==> config.mk <==
export PLATFORM = ihp-sg13g2
export DESIGN_NAME = spawn_timer
export DESIGN_NICKNAME = d
export VERILOG_FILES = /design/src/rtl/spawn_timer_pkg.sv /design/src/rtl/lfsr8.sv /design/src/rtl/spawn_timer.sv
export SDC_FILE = /design/constraint.sdc
export NUM_CORES = 1
export LEC_CHECK = 0
export BUFFER_PORTS_ARGS = -buffer_cell sg13g2_buf_1
export CAP_MARGIN = 40
export CORE_MARGIN = 20
export CORE_UTILIZATION = 37
export CTS_CLUSTER_SIZE = 4
export DETAILED_ROUTE_END_ITERATION = 16
export GPL_TIMING_DRIVEN = 0
export PLACE_DENSITY = 0.66
export SLEW_MARGIN = 20
export SYNTH_ARGS = -nofsm -noshare
export SYNTH_HDL_FRONTEND = slang
export SYNTH_SLANG_ARGS = --single-unit
export TNS_END_PERCENT = 50
==> constraint.sdc <==
create_clock -name clk -period 4.6 [get_ports clk]
set_clock_uncertainty 0.05 [all_clocks]
set_input_delay 0.23 -clock clk [delete_from_list [all_inputs] [get_ports clk]]
set_output_delay 0.23 -clock clk [all_outputs]
set_load 0.1 [all_outputs]
==> src/rtl/spawn_timer_pkg.sv <==
// spawn_timer_pkg
//   Shared constants and helpers for the spawn timer:
//   - shrink-mode encodings applied on level-up
//   - seed and tap mask of the 8-bit lane-select LFSR
//   - lane_w(): index width needed to address a number of lanes
package spawn_timer_pkg;

  localparam int unsigned MODE_HALVE = 0;  // period >>= 1 on level-up
  localparam int unsigned MODE_SUB   = 1;  // period -= STEP on level-up (no wrap)

  // x^8 + x^6 + x^5 + x^4 + 1 -> state bits 7,5,4,3 feed the XOR.
  localparam logic [7:0] LFSR_SEED = 8'hA5;
  localparam logic [7:0] LFSR_TAPS = 8'hB8;

  // Smallest w with 2**w >= lanes; lanes is restricted to 2..16.
  function automatic int lane_w(input int lanes);
    int w;
    w = 0;
    for (int i = 0; i < 5; i++) begin
      if ((1 << i) < lanes) w = i + 1;
    end
    return w;
  endfunction

endpackage

==> src/rtl/lfsr8.sv <==
// lfsr8
//   8-bit Fibonacci LFSR, shifting left with feedback into bit 0.
//   Advances only when step is high; the non-zero seed keeps it out of
//   the all-zero lock-up state.
// Ports:
//   clk  - system clock, rising edge
//   rst  - synchronous active-high reset (loads LFSR_SEED)
//   step - advance one position this cycle
//   q    - current LFSR state
module lfsr8
  import spawn_timer_pkg::*;
(
  input  logic       clk,
  input  logic       rst,
  input  logic       step,
  output logic [7:0] q
);

  logic feedback;
  assign feedback = ^(q & LFSR_TAPS);

  // NOTE: sequential state is always written with non-blocking (<=)
  // assignments so every flop samples pre-edge values.
  always_ff @(posedge clk) begin
    if (rst)       q <= LFSR_SEED;
    else if (step) q <= {q[6:0], feedback};
  end

endmodule

==> src/rtl/spawn_timer.sv <==
// spawn_timer
//   Obstacle/event generation timer. Counts enabled cycles and emits a
//   one-cycle spawn pulse every period+1 enabled cycles, with a
//   pseudo-random lane picked from an LFSR. Each rising edge of levelup
//   raises the level (saturating at MAX_LEVEL) and shrinks the period,
//   either by halving or by subtracting STEP, never below MIN_PERIOD.
// Ports:
//   clk        - system clock, rising edge
//   rst        - synchronous active-high reset
//   en         - run enable; low freezes the counter and blocks spawns
//   levelup    - level-up request, rising edge counts once
//   spawn      - one-cycle pulse per elapsed interval
//   spawn_lane - lane for the current spawn, valid while spawn is high
//   period     - current interval setting (cycles-1 between spawns)
//   level      - current level
//   at_floor   - period has reached MIN_PERIOD
module spawn_timer
  import spawn_timer_pkg::*;
#(
  parameter int unsigned      WIDTH       = 32,
  parameter logic [WIDTH-1:0] INIT_PERIOD = 32'h00030D3F,
  parameter logic [WIDTH-1:0] MIN_PERIOD  = 32'h00001000,
  parameter int unsigned      MODE        = MODE_HALVE,
  parameter logic [WIDTH-1:0] STEP        = 32'h00004000,
  parameter int unsigned      MAX_LEVEL   = 15,
  parameter int unsigned      LVW         = 4,
  parameter int unsigned      LANES       = 4
) (
  input  logic                      clk,
  input  logic                      rst,
  input  logic                      en,
  input  logic                      levelup,
  output logic                      spawn,
  output logic [lane_w(LANES)-1:0]  spawn_lane,
  output logic [WIDTH-1:0]          period,
  output logic [LVW-1:0]            level,
  output logic                      at_floor
);

  localparam int LW = lane_w(LANES);

  logic [WIDTH-1:0] count;
  logic             lv_q;
  logic             lv_edge;
  logic             fire;
  logic [WIDTH-1:0] raw_period;
  logic [WIDTH-1:0] next_period;
  logic [7:0]       lfsr_q;
  logic             unused_lfsr;

  // >= rather than == so a period cut below the running count fires on
  // the next enabled edge instead of waiting for a full counter wrap.
  assign fire     = en && (count >= period);
  assign lv_edge  = levelup & ~lv_q;
  assign at_floor = (period == MIN_PERIOD);

  // Only the low lane bits are consumed; the rest of the state is just
  // the generator's memory.
  assign unused_lfsr = ^lfsr_q;

  lfsr8 u_lfsr (
    .clk  (clk),
    .rst  (rst),
    .step (fire),
    .q    (lfsr_q)
  );

  // Shrunk period for a level-up, clamped to the floor.
  // NOTE: every signal driven in always_comb gets a default first so no
  // path can leave it unassigned and infer a latch.
  always_comb begin
    raw_period = period >> 1;
    if (MODE == MODE_SUB) begin
      // Explicit compare avoids unsigned wraparound below STEP.
      raw_period = (period > STEP) ? (period - STEP) : '0;
    end
    next_period = (raw_period < MIN_PERIOD) ? MIN_PERIOD : raw_period;
  end

  always_ff @(posedge clk) begin
    if (rst) begin
      count      <= '0;
      spawn      <= 1'b0;
      spawn_lane <= '0;
      period     <= INIT_PERIOD;
      level      <= '0;
      lv_q       <= 1'b0;
    end else begin
      // Edge history tracks levelup even while paused.
      lv_q <= levelup;

      if (fire) begin
        count      <= '0;
        spawn      <= 1'b1;
        spawn_lane <= lfsr_q[LW-1:0];
      end else begin
        if (en) count <= count + 1'b1;
        spawn <= 1'b0;
      end

      // Level-up never touches the counter; on a coincident expiry the
      // spawn above used the old period and the new one applies next.
      if (lv_edge && (level < LVW'(MAX_LEVEL))) begin
        level  <= level + 1'b1;
        period <= next_period;
      end
    end
  end

endmodule

==> flow_metrics.env, run 1 <==
export IMPL_rows=33
export IMPL_finalHoldViolCount=0
export IMPL_drv_cap=0
export IMPL_post_cts_resized=0
export IMPL_syn_inst=374
export IMPL_slowest_stage="nand4_1"
export IMPL_tightestPinTransition_ps=549.1
export IMPL_drive_gt1_share_pct=3.633
export IMPL_crit_chain="and4_1 -> nand4_1 -> nor4_2 -> buf_1 -> and4_2 -> nand4_1 -> or3_1 -> a21oi_1"
export IMPL_cts_tree="built"
export IMPL_endpoint_kind="register"
export IMPL_vias_per_cell=5.185
export IMPL_max_clock_path_buffers=2
export IMPL_num_io_pins=44
export IMPL_drc=0
export IMPL_timing_final_max_slew_violations=0
export IMPL_post_dp_hpwl_um=8332
export IMPL_synth_avg_cell_area_um2=16.45
export IMPL_syn2layout_area_growth_pct=21.65
export IMPL_die_y_um=169.0
export IMPL_cts_buffers=17
export IMPL_yosys_warnings=1
export IMPL_ys_ff_latch=65
export IMPL_yosys_area_top_type="dfrbpq_1"
export IMPL_cts_root_buf="buf_4"
export IMPL_detail_route_first_pass_iterations=4
export IMPL_period_minus_slack_ps=2053
export IMPL_antenna_left=0
export IMPL_grt_pass1_vias=2736
export IMPL_diodes=0
export IMPL_finalSetupViolCount=0
export IMPL_drt_total_wl_um=10680
export IMPL_port_buffers=28
export IMPL_cp_arrival_ps=2210
export IMPL_synth_commonest_cells="dfrbpq_1 (65), nor2_1 (46), buf_1 (32)"
export IMPL_cp_common_cell="nand4_1"
export IMPL_clk_latency_ps=330
export IMPL_grt_overflow_total=0
export IMPL_seq_area_frac_synth_pct=51.76
export IMPL_drv_fanout=1
export IMPL_dr_total_vias=2712
export IMPL_die_x_um=169.0
export IMPL_p_leak_nw=563.9
export IMPL_critPathKind="register to register"
export IMPL_fin_crit_sh_pct=44.63
export IMPL_wl_per_cell_um=20.42
export IMPL_gp_routability_congestion=0.4840
export IMPL_hp_class="primary input to register"
export IMPL_maxSlewHeadroom_pct=78.10
export IMPL_synth_top_area_share_pct=51.76
export IMPL_fmax_mhz=487.1
export IMPL_rsz0062_at_grt="no"
export IMPL_synth_area_leaders="dfrbpq_1 (52%), nor2_1 (5.4%), xor2_1 (4.5%)"
export IMPL_cp_start_kind="register"
export IMPL_violations="fanout limit"
export IMPL_power_density_nw_per_um2=178.8
export IMPL_start_util_pct=38.34
export IMPL_cp_required_ps=4760
export IMPL_clkSlewWorstSetupHoldPaths_ps=30
export IMPL_final_setup_tns_ps=0
export IMPL_post_synth_top_count_cell="dfrbpq_1"
export IMPL_max_stage_delay_ps=270
export IMPL_cp_max_fo=8
export IMPL_cts_setup_buffers=0
export IMPL_htree_levels=4
export IMPL_track_usage_pct=5.362
export IMPL_drt_iter0_markers=104
export IMPL_whs_ps=95.16
export IMPL_path_buf_inv=1
export IMPL_die_area_um2=28540
export IMPL_status="complete, but fails checks"
export IMPL_grt_max_degree=17
export IMPL_nets=514
export IMPL_ir_drop_uv=1381
export IMPL_synth_distinct_cells=30
export IMPL_core_um2=16050
export IMPL_cp_top_family="simple AND/OR/NAND/NOR gates"
export IMPL_clock_sink_count=65
export IMPL_grt_antenna_before_repair=0
export IMPL_syn_area_um2=6153
export IMPL_tapCellCount=0
export IMPL_synth_ff_type="dfrbpq_1"
export IMPL_p_total_mw=1.338
export IMPL_grt_pass1_wl_um=17450
## worst register-to-register path: cells and delay by family, from the launching register on
kind,cells,stage delay (ps)
AOI/OAI and AO/OA,1,70
buffers and inverters,1,210
DFF,1,250
and+or+nand+nor,6,1360
## final cells by class
type / count / area (µm²)
flip-flops and latches: 65 / 3184
repair buffers: 40 / 299.4
multi-input cells: 262 / 2651
clock buffers: 17 / 391.9
inverters: 13 / 70.76
plain buffers: 32 / 232.2
tie cells: 79 / 573.4
fillers: 975 / 8562
clock inverters: 15 / 81.65
## state kept, by name, indices dropped and copies added, names as in the netlist
register,flops
count,32
lv_q,1
spawn_lane,2
spawn,1
u_lfsr.q,7
period,18
level,4
## worst paths after layout
kind                  start          end  slack, ps  depth (start not counted)
hold / removal          rst  u_lfsr.q[3]        100                          3
setup / recovery   count[1]    count[31]       2550                          8
setup reg to reg   count[1]    count[31]       2550                          8
hold reg to reg   count[25]    count[25]        270                          2
## kinds of logic after synthesis
kind of cell	after synthesis	synth area share, %
other cells	2	0.2359
xor+xnor	37	8.730
simple gates	173	24.98
flops	65	51.76
buf+inv	45	4.925
compound gates	47	7.896
mux	5	1.475
## timing repair
item	4_1_cts	5_1_grt
endpoints found under the setup margin	0	0
hold endpoints to repair	1	0
hold buffers	1	0
## power by group
| group | switching, mW | internal (mW) |
|---|---|---|
| Combinational | 0.0934 | 0.0219 |
| Clock | 0.170 | 0.271 |
| Sequential | 0.0132 | 0.768 |
| Total | 0.277 | 1.06 |
## placed cells by master, fill, tap and decap left out, types with 8 or more instances in the layout
cell type	netlist	layout
tielo	1	14
tiehi	1	65
inv_1	13	28
xnor2_1	18	18
nand3_1	18	18
nand2b_1	13	13
xor2_1	19	19
buf_1	32	71
a21oi_1	18	18
nand2_1	31	31
a22oi_1	13	13
nor2b_1	21	21
buf_8	0	16
nand4_1	10	10
o21ai_1	8	8
dfrbpq_1	65	65
nor2_1	46	46
## metrics by stage
stage / cells / utilization (%) / area [µm²] / setup slack, ps
2_1_floorplan: 451 / - / 6711 / 2827
6_report: 523 / 46.64 / 7484 / 2547
3_5_place_dp: 490 / 43.59 / 6995 / 2392
5_1_grt: 523 / 46.64 / 7484 / 2389
4_1_cts: 523 / 46.64 / 7484 / 2522
3_3_place_gp: 479 / 43.09 / 6915 / 2379
## routing by layer
metal | wire [µm] | up-vias | share of wire (%) | GRT usage (%)
Metal2 | 6334 | 1141 | 59 | 14.92
Metal4 | 267 | 0 | 2.5 | 0.04819
Metal5 | 0 | - | 0 | 0
Metal1 | - | 1511 | - | -
Metal3 | 4077 | 60 | 38 | 7.417
Power figures use the tool's default switching activity.
==> run 2, diff against run 1 <==
==> constraint.sdc (replaced) <==
create_clock -name clk -period 1.98 [get_ports clk]
set_clock_uncertainty 0.05 [all_clocks]
set_input_delay 0.099 -clock clk [delete_from_list [all_inputs] [get_ports clk]]
set_output_delay 0.099 -clock clk [all_outputs]
set_load 0.1 [all_outputs]
==> run 2 against run 1 <==
The flow still finishes with violations (fanout limit). Critical path depth rose by 1. Sequential power rose by 130%. First-iteration DRC count fell by 16%. Non-clock buffer count rose by 4. Via count rose by 0.48%. Combinational power rose by 130%. Clock power rose by 130%. Hold slack got worse by 72 ps. Sequential share of layout area fell by 0.24 points. Fmax rose by 9.8%. Largest power group unchanged.
==> flow_metrics.env, run 2 (synthesis gave the netlist of run 1 again) <==
export IMPL_status="complete, but fails checks"
export IMPL_violations="fanout limit"
export IMPL_cts_root_buf="buf_4"
export IMPL_drive_gt1_share_pct=3.985
export IMPL_combPwrFrac_pct=8.7
export IMPL_drc=0
export IMPL_max_clock_path_buffers=2
export IMPL_syn2layout_area_growth_pct=22.32
export IMPL_slowest_stage="dfrbpq_1"
export IMPL_drv_fanout=1
export IMPL_nets=518
export IMPL_rows=33
export IMPL_timing_final_max_slew_violations=0
export IMPL_cp_max_fo=8
export IMPL_finish_utilization_pct=46.90
export IMPL_fmax_mhz=534.6
export IMPL_hp_class="primary input to register"
export IMPL_grt_overflow_total=0
export IMPL_htree_levels=4
export IMPL_p_int_mw=2.466
export IMPL_die_y_um=169.0
export IMPL_layout_common_cells="buf_1 (72), dfrbpq_1 (65), tiehi (65)"
export IMPL_p_total_mw=3.108
export IMPL_die_area_um2=28540
export IMPL_grt_antenna_before_repair=0
export IMPL_post_dp_hpwl_um=8332
export IMPL_grt_pass1_wl_um=17490
export IMPL_maxSlewHeadroom_pct=78.14
export IMPL_num_io_pins=44
export IMPL_grt_max_degree=17
export IMPL_finalHoldViolCount=0
export IMPL_dr_total_vias=2725
export IMPL_ir_drop_uv=3209
export IMPL_clk_latency_ps=330
export IMPL_finalSetupViolCount=0
export IMPL_fillCellCount=973
export IMPL_fin_crit_sh_pct=94.47
export IMPL_pwr_share_clk_pct=33.0
export IMPL_cts_tree="built"
export IMPL_wl_per_cell_um=20.35
export IMPL_period_minus_slack_ps=1871
export IMPL_crit_chain="and4_1 -> nand4_1 -> nor4_2 -> buf_2 -> and4_2 -> nand4_1 -> buf_2 -> or3_1 -> a21oi_1"
export IMPL_final_setup_tns_ps=0
export IMPL_diodes=0
export IMPL_clock_sink_count=65
export IMPL_pwr_share_seq_pct=58.4
export IMPL_regMostFlops="count"
export IMPL_drt_total_wl_um=10730
export IMPL_drv_cap=0
export IMPL_top_regs="count: 32 flops, period: 18 flops, u_lfsr.q: 7 flops"
export IMPL_p_leak_nw=562.0
export IMPL_largest_reg_flops=32
export IMPL_core_um2=16050
export IMPL_swShare_pct=20.64
export IMPL_power_density_nw_per_um2=413.0
export IMPL_crit_start="count[1]"
export IMPL_gp_routability_congestion=0.4840
export IMPL_die_x_um=169.0
export IMPL_cts_buffers=17
export IMPL_drt_iter0_markers=87
export IMPL_tightestPinTransition_ps=548.1
export IMPL_cp_required_ps=2140
export IMPL_cp_start_kind="register"
export IMPL_port_buffers=28
export IMPL_cp_arrival_ps=2030
export IMPL_placed_cell_area_um2=6995
export IMPL_tapCellCount=0
export IMPL_antenna_left=0
export IMPL_clkSlewWorstSetupHoldPaths_ps=30
export IMPL_detail_route_first_pass_iterations=4
export IMPL_endpoint_kind="register"
export IMPL_start_util_pct=38.34
export IMPL_final_area_um2=7526
export IMPL_r2r_start="count[1]"
export IMPL_critPathKind="register to register"
export IMPL_final_common_cell="buf_1"
export IMPL_grt_pass1_vias=2748
export IMPL_switchingPower_uw=641.7
export IMPL_vias_per_cell=5.171
export IMPL_reg2reg_slack_ps=110
export IMPL_rsz0062_at_grt="no"
export IMPL_hp_start="en"
export IMPL_track_usage_pct=5.369
export IMPL_max_stage_delay_ps=250
## run 2: cell types whose count changed in the layout (fill, tap and decap cells not counted), sizes merged
cell	delta
buf	+3
dlygate4sd3	+1
## run 2: stage by stage
step	cells	hold slack, ps	setup WS [ps]
floorplan	451	139.1	207.5
global placement	479	209.6	-110.1
detailed placement	490	216.4	-96.62
CTS	525	11.74	47.65
global route	527	32.59	1.074
finish	527	23.03	109.4
## run 2: worst paths after layout
path	cells past startpoint	to
worst max-delay path	9	count[31]
worst min-delay path	3	count[0]
worst max register to register	9	count[31]
worst min register to register	2	count[25]
## run 2: layout make-up
type	instances	area [µm²]	share of cell area [%]
Buffer	32	232.2	3.086
Sequential cell	65	3184	42.31
Tie cell	79	573.4	7.618
Clock buffer	17	391.9	5.207
Timing Repair Buffer	44	341.1	4.532
Inverter	13	70.76	0.9402
Clock inverter	15	81.65	1.085
Multi-Input combinational cell	262	2651	35.22
## run 2: routing by layer
layer	routed length, µm	GRT usage, %	part of all wire (%)
Metal2	6431	14.97	60
Metal3	4057	7.405	38
Metal4	236	0.04819	2.2
Metal5	0	0	0
## run 2: what timing repair did
item,CTS,global route
endpoints found under the hold margin,2,0
hold buffers,2,0
pin swaps,1,2
setup buffers,1,2
setup endpoints to repair,2,11
gates resized for setup,1,0
## run 2: power groups by stage
stage | Combinational (mW) | Sequential [mW] | Clock (mW)
global placement | 0.256 | 1.83 | 0
finish | 0.269 | 1.81 | 1.03
CTS | 0.266 | 1.81 | 1.05
floorplan | 0.150 | 1.90 | 0
detailed placement | 0.264 | 1.83 | 0
global route | 0.287 | 1.82 | 1.11
## run 2: worst max-delay path: cells and delay by family, from the launching register on
kind            cells  cell delay (ps)
simple gates        6             1090
buf+inv             2              290
flops               1              250
compound gates      1               70
